**config.mk**
```make
export PLATFORM = ihp-sg13g2
export DESIGN_NAME = cic_comb
export DESIGN_NICKNAME = d
export VERILOG_FILES = /design/src/rtl/cic_pkg.sv /design/src/rtl/cic_comb_section.sv /design/src/rtl/cic_comb.sv
export SDC_FILE = /design/constraint.sdc
export NUM_CORES = 1
export LEC_CHECK = 0
export BUFFER_PORTS_ARGS = -buffer_cell sg13g2_buf_2
export CAP_MARGIN = 25
export CORE_AREA = 20 20 172 325
export DETAILED_ROUTE_END_ITERATION = 12
export DIE_AREA = 0 0 192 345
export GPL_ROUTABILITY_DRIVEN = 0
export PLACE_DENSITY = 0.68
export SKIP_LAST_GASP = 1
export SLEW_MARGIN = 20
export SYNTH_ARGS = -nofsm -noshare
export SYNTH_HDL_FRONTEND = slang
export SYNTH_SLANG_ARGS = --single-unit
```
**constraint.sdc**
```tcl
create_clock -name clk -period 2.39 [get_ports clk]
set_input_delay 0.478 -clock clk [delete_from_list [all_inputs] [get_ports clk]]
set_output_delay 0.478 -clock clk [all_outputs]
set_load 0.02 [all_outputs]
```
**src/rtl/cic_pkg.sv**
```systemverilog
// Shared constants and helpers for the CIC comb cascade.
// Build macro CIC_COMB_OVF_CNT_EN enables the integrator truncation-event counter.
package cic_pkg;

    localparam int DW_DEFAULT = 23;
    localparam int STAGES_MAX = 6;
    localparam int OVF_CNT_W  = 8;

    localparam logic [OVF_CNT_W-1:0] OVF_CNT_MAX = 8'hFF;

    // Saturating increment used by the truncation-event counter.
    function automatic logic [OVF_CNT_W-1:0] sat_inc(input logic [OVF_CNT_W-1:0] v);
        logic [OVF_CNT_W-1:0] r;
        if (v == OVF_CNT_MAX) begin
            r = v;
        end else begin
            r = v + 8'd1;
        end
        return r;
    endfunction

endpackage

```
**src/rtl/cic_comb_section.sv**
```systemverilog
// One registered comb section: y = x - x[n-M] modulo 2^DW, delay line shifted on x_valid.
module cic_comb_section
    import cic_pkg::*;
#(
    parameter int DW         = DW_DEFAULT,
    parameter int DIFF_DELAY = 1
) (
    input  logic          clk,
    input  logic          reset_n,
    input  logic          x_valid,
    input  logic [DW-1:0] x,
    output logic          y_valid,
    output logic [DW-1:0] y
);

    logic [DW-1:0] dly_r [DIFF_DELAY];
    logic [DW-1:0] y_r;
    logic          y_valid_r;
    logic [DW-1:0] diff_s;

    // Wrapping difference against the oldest delay-line entry.
    always_comb begin
        diff_s = x - dly_r[DIFF_DELAY-1];
    end

    // Delay line, result register and valid passthrough.
    always_ff @(posedge clk) begin
        if (!reset_n) begin
            for (int i = 0; i < DIFF_DELAY; i++) begin
                dly_r[i] <= '0;
            end
            y_r       <= '0;
            y_valid_r <= 1'b0;
        end else begin
            y_valid_r <= x_valid;
            if (x_valid) begin
                y_r      <= diff_s;
                dly_r[0] <= x;
                for (int i = 1; i < DIFF_DELAY; i++) begin
                    dly_r[i] <= dly_r[i-1];
                end
            end else begin
                y_r <= y_r;
            end
        end
    end

    assign y       = y_r;
    assign y_valid = y_valid_r;

endmodule

```
**src/rtl/cic_comb.sv**
```systemverilog
// CIC decimator comb cascade with output holding register, overrun flag and
// optional truncation-event counter (build macro CIC_COMB_OVF_CNT_EN).
module cic_comb
    import cic_pkg::*;
#(
    parameter int DW         = DW_DEFAULT,
    parameter int STAGES     = 3,
    parameter int DIFF_DELAY = 1
) (
    input  logic                 clk,
    input  logic                 reset_n,
    input  logic                 in_valid,
    input  logic [DW-1:0]        data_in,
    input  logic [1:0]           flag_in,
    output logic                 out_valid,
    input  logic                 out_ready,
    output logic [DW-1:0]        out_data,
    output logic                 overrun,
    output logic [OVF_CNT_W-1:0] ovf_cnt,
    output logic                 ovf_sign,
    input  logic                 ovf_clr
);

    logic [DW-1:0] sec_data_s [STAGES+1];
    logic [STAGES:0] sec_valid_s;

    assign sec_data_s[0]  = data_in;
    assign sec_valid_s[0] = in_valid;

    for (genvar k = 0; k < STAGES; k++) begin : g_sec
        cic_comb_section #(
            .DW         (DW),
            .DIFF_DELAY (DIFF_DELAY)
        ) u_sec (
            .clk     (clk),
            .reset_n (reset_n),
            .x_valid (sec_valid_s[k]),
            .x       (sec_data_s[k]),
            .y_valid (sec_valid_s[k+1]),
            .y       (sec_data_s[k+1])
        );
    end

    logic          load_s;
    logic [DW-1:0] result_s;
    logic          out_valid_r;
    logic [DW-1:0] out_data_r;
    logic          overrun_r;
    logic          out_valid_nxt_s;
    logic [DW-1:0] out_data_nxt_s;
    logic          overrun_nxt_s;

    assign load_s   = sec_valid_s[STAGES];
    assign result_s = sec_data_s[STAGES];

    // Output holding register: a new result always loads; acceptance only drains when idle.
    always_comb begin
        out_valid_nxt_s = out_valid_r;
        out_data_nxt_s  = out_data_r;
        overrun_nxt_s   = overrun_r;
        if (load_s) begin
            out_valid_nxt_s = 1'b1;
            out_data_nxt_s  = result_s;
        end else if (out_valid_r && out_ready) begin
            out_valid_nxt_s = 1'b0;
        end else begin
            out_valid_nxt_s = out_valid_r;
        end
        // Setting wins over clearing so a coincident overrun is never lost.
        if (load_s && out_valid_r && !out_ready) begin
            overrun_nxt_s = 1'b1;
        end else if (ovf_clr) begin
            overrun_nxt_s = 1'b0;
        end else begin
            overrun_nxt_s = overrun_r;
        end
    end

    // Output stage registers.
    always_ff @(posedge clk) begin
        if (!reset_n) begin
            out_valid_r <= 1'b0;
            out_data_r  <= '0;
            overrun_r   <= 1'b0;
        end else begin
            out_valid_r <= out_valid_nxt_s;
            out_data_r  <= out_data_nxt_s;
            overrun_r   <= overrun_nxt_s;
        end
    end

    assign out_valid = out_valid_r;
    assign out_data  = out_data_r;
    assign overrun   = overrun_r;

`ifdef CIC_COMB_OVF_CNT_EN
    logic                 flag_q_r;
    logic [OVF_CNT_W-1:0] ovf_cnt_r;
    logic                 ovf_sign_r;
    logic                 event_s;
    logic [OVF_CNT_W-1:0] ovf_cnt_nxt_s;
    logic                 ovf_sign_nxt_s;
    logic                 flag_q_nxt_s;

    // A truncation event is a toggle of flag_in[0] seen on a sample strobe.
    always_comb begin
        event_s        = in_valid && (flag_in[0] != flag_q_r);
        flag_q_nxt_s   = flag_q_r;
        ovf_cnt_nxt_s  = ovf_cnt_r;
        ovf_sign_nxt_s = ovf_sign_r;
        if (in_valid) begin
            flag_q_nxt_s = flag_in[0];
        end else begin
            flag_q_nxt_s = flag_q_r;
        end
        if (ovf_clr) begin
            ovf_cnt_nxt_s  = event_s ? 8'd1 : 8'd0;
            ovf_sign_nxt_s = event_s ? flag_in[1] : 1'b0;
        end else if (event_s) begin
            ovf_cnt_nxt_s  = sat_inc(ovf_cnt_r);
            ovf_sign_nxt_s = flag_in[1];
        end else begin
            ovf_cnt_nxt_s  = ovf_cnt_r;
            ovf_sign_nxt_s = ovf_sign_r;
        end
    end

    // Event counter registers.
    always_ff @(posedge clk) begin
        if (!reset_n) begin
            flag_q_r   <= 1'b0;
            ovf_cnt_r  <= '0;
            ovf_sign_r <= 1'b0;
        end else begin
            flag_q_r   <= flag_q_nxt_s;
            ovf_cnt_r  <= ovf_cnt_nxt_s;
            ovf_sign_r <= ovf_sign_nxt_s;
        end
    end

    assign ovf_cnt  = ovf_cnt_r;
    assign ovf_sign = ovf_sign_r;
`else
    logic [1:0] unused_flag_s;

    assign unused_flag_s = flag_in;
    assign ovf_cnt       = '0;
    assign ovf_sign      = 1'b0;
`endif

endmodule

```
**Word level (Yosys, flattened, before mapping)**

Memory sizes are Yosys's and may differ from the RTL's.
Cells that the tools add are included.

- Output and inout bits: 34
- Memories: 3
- Logic and storage cells: 44
- Bits in registers: 97
- Input port bits: 30
- RAM bits: 69

Memories:

| name | words | width | read ports | clocked after Yosys merged registers in | write ports | line | source |
|---|---|---|---|---|---|---|---|
| g_sec[0].u_sec.dly_r | 1 | 23 | 1 | 0 | 1 | cic_comb_section.sv:16 | `logic [DW-1:0] dly_r [DIFF_DELAY];` |
| g_sec[1].u_sec.dly_r | 1 | 23 | 1 | 0 | 1 | cic_comb_section.sv:16 |  |
| g_sec[2].u_sec.dly_r | 1 | 23 | 1 | 0 | 1 | cic_comb_section.sv:16 |  |

- Mux-type cells: 20
- Reductions and logical operators: 9
- $add $sub $neg: 3

Operator list:

| cell | number |
|---|---|
| $mux 23 | 3 |
| $reduce_or 23->1 | 3 |
| $sub 23x23->23 | 3 |
| $mux 1 | 17 |
| $reduce_bool 2->1 | 2 |
| $logic_and 1x1->1 | 3 |
| $logic_not 1->1 | 1 |

**Depth between registers and ports, before layout**

Gate-level depths: netlist of run 1.

- Depth after elaboration: 5
- Mapped depth: 15
- Gate-level depth less buffers: 13

**Cells and area by module**

Synthesis of run 1 repeated with hierarchy kept, for this count alone.

- Cell total of the unflattened synthesis: 1310
- Area total of the unflattened synthesis: 18866.1 um2

By module, submodules not included:

| module | cells an instance | times used | area an instance (um2) | sequential area each (um2) |
|---|---|---|---|---|
| cic_comb_section | 397 | 3 | 5514.0 | 2302.5 |
| cic_comb | 119 | 1 | 2324.2 | 1224.7 |

**Worst setup path after synthesis of run 1**

Ideal clock, no wire load.

- Path type: in2reg
- Start: in data_in[0]
- End: reg g_sec[0].u_sec.y_r[22]
- Stages: 13
- Data required time: 2.264 ns
- Arrival time: 2.154 ns
- Setup slack: 0.110 ns
- Path buffers: 0
- Library setup time: 0.126 ns
- Path through: nor2b_2 > a221oi_1 > o21ai_1 > a21oi_1 > nor4_2 > a221oi_1 > nor4_1 > nor3_2 > a21o_1 > and2_1 > a22oi_1 > mux2_1 > a21oi_1

- Word-level cells in the longest chain between the ends: 1

Ends and longest elaborated chain:

| item | line | source |
|---|---|---|
| start, declared | cic_comb.sv:13 | `input logic [DW-1:0] data_in,` |
| $sub 23x23->23 | cic_comb_section.sv:23 | `diff_s = x - dly_r[DIFF_DELAY-1];` |
| end signal, assigned | cic_comb_section.sv:37 | `y_r <= diff_s;` |
| end signal, assigned | cic_comb_section.sv:43 | `y_r <= y_r;` |
| end, declared | cic_comb_section.sv:17 | `logic [DW-1:0] y_r;` |

No other way between the ends.
A chain may end at the register's enable or synchronous reset.

**Worst setup path in the final report of run 1**

- Start: in data_in[1]
- End: reg g_sec[0].u_sec.y_r[20]

Same word-level chain as after synthesis.

==> qor.txt, run 1 <==
status: finished, violations left
violated checks: fanout limit
fmax: 0.4318 GHz
total global routing overflow: 0
Metal2 wire length: 18090 um
Worst Path Max Fanout: 5
DRC: 0
Most Frequent Cell on Critical Path: buf_2
Final nets: 1620
Root Buffer: buf_16
Slowest-stage cell, CP: nor4_1
Pins Over Slew Limit: 0
GRT Total Usage: 6.085%
pins over their fanout limit: 1
Worst Max-Slew Pin Slew: 0.3443 ns
Core Area: 45290 um^2
CP cell instances: buf_2, nand2b_1, a221oi_1, buf_2, o21ai_1, buf_2, a21oi_2, nor4_2, buf_2, a221oi_1, buf_2, nor4_2, nor3_2, a21o_1, a221oi_1, nor4_1, xnor2_1, o21ai_1
path type of the worst setup path: in -> reg
count leader, synth: nand2_1
power consumption: 8.798 mW
Tcrit/Tclk final: 96.91%
vias per cell: 5.325
cell family with the largest share of critical-path delay: compound AO/OA/AOI/OAI gates
switching power total: 1.578 mW
Seq cells post-synth: 166
crit end category: flop
Max-Cap Viols: 0
Yosys top cell area share: 44.96%
Pint: 7.218 mW
Pleak: 1538 nW
die area: 66240 um^2
antenna cells: 0
wire length on Metal4: 781 um
Synth area leaders: dfrbpq_1 45%, nand2_1 11%, a21oi_1 8.6%
H-Tree Depth: 5
CP startpoint kind: primary input
antenna violations before repair: 0
multi-input logic area: 9134 um^2
Synth area leader: dfrbpq_1
crit-path max cell delay: 0.20 ns
Reg2Reg Setup Slack: 0.09 ns
synthesized instance count: 1270
first-pass GRT wire length: 48620 um
HPWL after DPL: 22670 um
hold crit path type: reg -> reg
Slew HR: 86.27%
starting density of the core: 39.93%
final setup violation count: 0
Synth Cell Area: 18090 um^2
skew final: 0.004378 ns
max layer used: Metal4
CP bufs+invs: 5
Metal3 wire length: 10760 um
largest net degree at the start of global routing: 17
Storage cell area: 8132 um^2
RSZ-0062 raised after global routing: true
Yosys warning count: 1
final wirelength: 29620 um
clk buf depth: 3
Clock transition at path regs: 0.02 ns
Port Buf Inserts: 52
Num CTS Buffers: 49
Initial DRC Count: 367
proportion of power drawn by combinational gates: 8.5%
First-pass DRT Iterations: 5
top_reg_cell synth: dfrbpq_1
Max VDD drop: 0.01135 V
Synth cell types: 34
Hold Fails Final Rpt: 0
CP arrival: 2.48 ns
IO Pins: 64
std cell rows: 79
PD cells: 391.5 nW/um^2
Req. time, crit path: 2.56 ns
layout cell share with drive strength beyond 1: 8.657%
die extent in x: 192 um
die height: 345 um
via count: 8488
vias in the first global route: 8220
clock share of power: 46.1%
Syn-to-layout area delta: 24.24%
WHS: 0.2853 ns
drt wl/cell: 18.58 um
top post-synthesis cells by count: 263 x nand2_1, 171 x a21oi_1, 166 x dfrbpq_1
minimum clock period: 2.316 ns
Net Sw Frac: 17.94%
Seq/Total Area, Yosys: 44.96%
CTS tree: built
sequential share of power: 45.4%
syn_area_per_cell: 14.24 um^2
filler instances: 2686
Antenna Violating Nets Remaining: 0
Skew-Pair Late Insertion Delay: 0.29 ns
# clock sinks: 166
Tap Cells: 0
repair_timing:
item	CTS	global route
hold endpoints to repair	0	0
cloned	0	0
resized for setup	0	11
endpoints found under the setup margin	1	11
pin swaps	1	15
setup buffers	0	9
hold buffers	0	0
per-stage QoR:
stage | util (%) | setup TNS (ns) | area [um^2] | setup slack (ns) | cells
after floorplan | - | 0 | 19340 | 0.1098 | 1443
after global placement | 44.28 | -0.7738 | 20050 | -0.1795 | 1530
after detailed placement | 44.28 | -1.309 | 20050 | -0.3061 | 1530
after CTS | 49.25 | 0 | 22310 | 0.01093 | 1585
after global routing | 49.61 | -0.2516 | 22470 | -0.06138 | 1594
final | 49.61 | 0 | 22470 | 0.07396 | 1594
cell usage in the layout, fill, tap and decap left out, types with 2 or more instances in the layout:
cell type  count
or4_1          2
tiehi        166
or3_1          5
a21oi_2        5
nor2_1        96
nand2_1      263
a21o_1         8
nor4_2         7
o21ai_1       71
a22oi_1        4
a21oi_1      167
nor2b_1       65
nor4_1         8
nand2b_1      83
dfrbpq_1     166
and2_1         9
inv_1         46
nor3_2         7
nor2b_2        3
buf_2         65
nor3_1        19
xor2_1        18
nand3_1       13
nand3b_1       7
tielo          9
a221oi_1      14
nand4_1        8
xnor2_1       80
buf_16        49
or2_1          6
buf_1        118
mux2_1         3
cell families after synthesis:
group | share of synthesized area, %
flip-flops | 44.96
AO/OA/AOI/OAI | 14.14
AND/OR/NAND/NOR | 27.73
XOR/XNOR | 7.865
other | 0.08026
buffers and inverters | 4.916
multiplexers | 0.3010
registers in the layout, indices dropped and copies added, names as in the netlist:
register and count:
g_sec.u_sec.y 69, g_sec.u_sec.dly_r 69, out_valid 1, overrun 1
out_data 23, g_sec.u_sec.y_valid 3
per-layer routing:
layer,track usage (%),vias up
Metal5,0,-
Metal4,0,0
Metal3,8.047,129
Metal2,17.33,3595
Metal1,-,4764
power by group through the flow:
stage | Clock [mW] | Combinational (mW) | Sequential [mW]
3_3_place_gp | 0 | 0.709 | 4.01
4_1_cts | 4.11 | 0.728 | 3.99
5_1_grt | 4.23 | 0.846 | 4.00
6_report | 4.06 | 0.752 | 3.99
3_5_place_dp | 0 | 0.723 | 4.02
2_1_floorplan | 0 | 0.585 | 3.98
area by class of cell:
class                      instances  share of cell area (%)
clock inverter                     6                  0.1453
tie                              175                   5.652
sequential                       166                   36.19
clock buffer                      49                   9.892
timing repair buffer             184                   6.500
inverter                          40                  0.9690
multi-input combinational        974                   40.65
tightest hold or removal path: cells and delay by family (launching register included):
kind	cells	cell delay, ns
AO/OA/AOI/OAI	1	0.05
flip-flops	1	0.17
AND/OR/NAND/NOR	1	0.04
final timing paths:
| check | startpoint | to | cells after the start |
|---|---|---|---|
| setup / recovery | data_in[1] | g_sec[0].u_sec.y[20]$_SDFFE_PN0P_ | 18 |
| hold / removal | g_sec[2].u_sec.y[12]$_SDFFE_PN0P_ | out_data[12]$_SDFFE_PN0P_ | 2 |
| setup reg to reg | g_sec[0].u_sec.dly_r[0][1]$_SDFFCE_PN0P_ | g_sec[0].u_sec.y[20]$_SDFFE_PN0P_ | 17 |
| hold reg to reg | g_sec[2].u_sec.y[12]$_SDFFE_PN0P_ | out_data[12]$_SDFFE_PN0P_ | 2 |
No activity file was read; power rests on OpenSTA's default activity.
==> inputs of run 2 (changes only) <==
--- a/config.mk
+++ b/config.mk
@@ -7,9 +7,9 @@
 export LEC_CHECK = 0
 export BUFFER_PORTS_ARGS = -buffer_cell sg13g2_buf_2
 export CAP_MARGIN = 25
-export CORE_AREA = 20 20 172 325
+export CORE_AREA = 20 20 216 257
 export DETAILED_ROUTE_END_ITERATION = 12
-export DIE_AREA = 0 0 192 345
+export DIE_AREA = 0 0 236 277
 export GPL_ROUTABILITY_DRIVEN = 0
 export PLACE_DENSITY = 0.68
 export SKIP_LAST_GASP = 1
==> run 2 against run 1 <==
Net effect: flip-flop and latch count stayed put; worst hold slack improved by 0.011 ns; combinational power decreased by 3.7%; non-clock buffer count down 18; the flow still finishes with violations (fanout limit); largest power group is now sequential cells.
==> qor.txt, run 2 (synthesized netlist as in run 1, its figures left out) <==
status: finished, violations left (unchanged)
violated checks: fanout limit (unchanged)
starting density of the core: 40.05% (was 39.93%)
first-pass GRT wire length: 48430 um (was 48620 um)
pins over their fanout limit: 1 (unchanged)
Finished Layout Cells: 1576 (was 1594)
Pleak: 1559 nW (was 1538 nW)
final core utilization: 47.80% (was 49.61%)
total global routing overflow: 0 (unchanged)
Num CTS Buffers: 49 (unchanged)
path type of the worst setup path: reg -> reg (was in -> reg)
Pins Over Slew Limit: 0 (unchanged)
final wirelength: 28940 um (was 29620 um)
final instance area: 21590 um^2 (was 22470 um^2)
clk buf depth: 3 (unchanged)
die extent in x: 236 um (was 192 um)
Final WS setup: 0.07868 ns (was 0.07396 ns)
power consumption: 7.617 mW (was 8.798 mW)
hold buffer count at cts: 0 (unchanged)
Worst Max-Slew Pin Slew: 0.3522 ns (was 0.3443 ns)
most frequent cells in the layout: 263 x nand2_1, 170 x a21oi_1, 166 x dfrbpq_1, 166 x tiehi, 112 x buf_1 (was 263 x nand2_1, 167 x a21oi_1, 166 x dfrbpq_1, 166 x tiehi, 118 x buf_1)
Final nets: 1602 (was 1620)
via count: 8419 (was 8488)
multi-input logic area: 9126 um^2 (was 9134 um^2)
WHS: 0.2967 ns (was 0.2853 ns)
TNS Setup: 0 ns (unchanged)
Max-Cap Viols: 0 (unchanged)
DRC: 0 (unchanged)
CP arrival: 2.55 ns (was 2.48 ns)
Port Buf Inserts: 52 (unchanged)
Tap Cells: 0 (unchanged)
Worst Path Max Fanout: 5 (unchanged)
drt wl/cell: 18.36 um (was 18.58 um)
crit end category: flop (unchanged)
largest net degree at the start of global routing: 17 (unchanged)
Req. time, crit path: 2.63 ns (was 2.56 ns)
Root Buffer: buf_8 (was buf_16)
antenna cells: 0 (unchanged)
die area: 65370 um^2 (was 66240 um^2)
final setup violation count: 0 (unchanged)
Tcrit/Tclk final: 96.71% (was 96.91%)
PD cells: 352.9 nW/um^2 (was 391.5 nW/um^2)
Skew-Pair Late Insertion Delay: 0.37 ns (was 0.29 ns)
Hold Fails Final Rpt: 0 (unchanged)
First-pass DRT Iterations: 4 (was 5)
antenna violations before repair: 0 (unchanged)
filler instances: 2737 (was 2686)
# clock sinks: 166 (unchanged)
Placement Setup Slack: -0.1900 ns (was -0.3061 ns)
skew final: 0.01873 ns (was 0.004378 ns)
fmax: 0.4327 GHz (was 0.4318 GHz)
hold crit path type: reg -> reg (unchanged)
Core Area: 45160 um^2 (was 45290 um^2)
Placed Area: 19950 um^2 (was 20050 um^2)
GRT Total Usage: 5.936% (was 6.085%)
CP startpoint kind: flop (was primary input)
commonest non-fill, non-tap cell in the layout: nand2_1 (unchanged)
vias in the first global route: 8607 (was 8220)
die height: 277 um (was 345 um)
Initial DRC Count: 356 (was 367)
vias per cell: 5.342 (was 5.325)
IO Pins: 64 (unchanged)
std cell rows: 61 (was 79)
minimum clock period: 2.311 ns (was 2.316 ns)
Post-Place Cells: 1518 (was 1530)
Slew HR: 85.95% (was 86.27%)
HPWL after DPL: 22050 um (was 22670 um)
Antenna Violating Nets Remaining: 0 (unchanged)
Max VDD drop: 0.01589 V (was 0.01135 V)
H-Tree Depth: 5 (unchanged)
Syn-to-layout area delta: 19.35% (was 24.24%)
layout cell share with drive strength beyond 1: 7.868% (was 8.657%)
RSZ-0062 raised after global routing: true (unchanged)
Storage cell area: 8132 um^2 (unchanged)
Clock transition at path regs: 0.03 ns (was 0.02 ns)
CTS tree: built (unchanged)
## run 2: repair_timing
action                                  CTS  global route
setup buffers                             0             3
endpoints found under the setup margin    0             9
resized for setup                         0             9
endpoints found under the hold margin     0             0
## run 2: final cells by class
type / count / area share (%)
Tie cell: 175 / 5.884
Sequential cell: 166 / 37.67
Clock inverter: 6 / 0.1513
Timing Repair Buffer: 166 / 6.035
Inverter: 40 / 1.009
Multi-Input combinational cell: 974 / 42.28
Clock buffer: 49 / 6.968
## run 2: final timing paths
kind / slack [ns] / endpoint / from / cells past startpoint
max: 0.08 / g_sec[0].u_sec.y[19]$_SDFFE_PN0P_ / g_sec[0].u_sec.dly_r[0][1]$_SDFFCE_PN0P_ / 14
min: 0.30 / out_data[2]$_SDFFE_PN0P_ / g_sec[2].u_sec.y[2]$_SDFFE_PN0P_ / 2
max reg2reg: 0.08 / g_sec[0].u_sec.y[19]$_SDFFE_PN0P_ / g_sec[0].u_sec.dly_r[0][1]$_SDFFCE_PN0P_ / 14
min reg2reg: 0.30 / out_data[2]$_SDFFE_PN0P_ / g_sec[2].u_sec.y[2]$_SDFFE_PN0P_ / 2
## run 2: power by group
part           total (mW)  internal, mW  switching [mW]
combinational       0.724         0.315           0.409
sequential           3.99          3.91          0.0793
clock                2.91          1.99           0.913
## run 2: layer usage
| layer | global-route usage, % | vias to the layer above | wire [um] | share of wire, % |
|---|---|---|---|---|
| Metal5 | 0 | - | 11 | 0.038 |
| Metal4 | 0 | 3 | 756 | 2.6 |
| Metal3 | 9.495 | 110 | 12150 | 42 |
| Metal2 | 14.75 | 3585 | 16030 | 55 |
| Metal1 | - | 4721 | - | - |
## run 2: worst max-delay path, cell delays in order, from the launching register on
cell	delay [ns]
dfrbpq_1	0.19
nand2b_1	0.10
a221oi_1	0.25
o21ai_1	0.18
a21oi_1	0.13
nor4_2	0.08
a221oi_1	0.33
nor4_2	0.12
nor3_2	0.18
a21oi_1	0.11
o21ai_1	0.16
buf_1	0.11
o21ai_1	0.06
xor2_1	0.11
o21ai_1	0.08
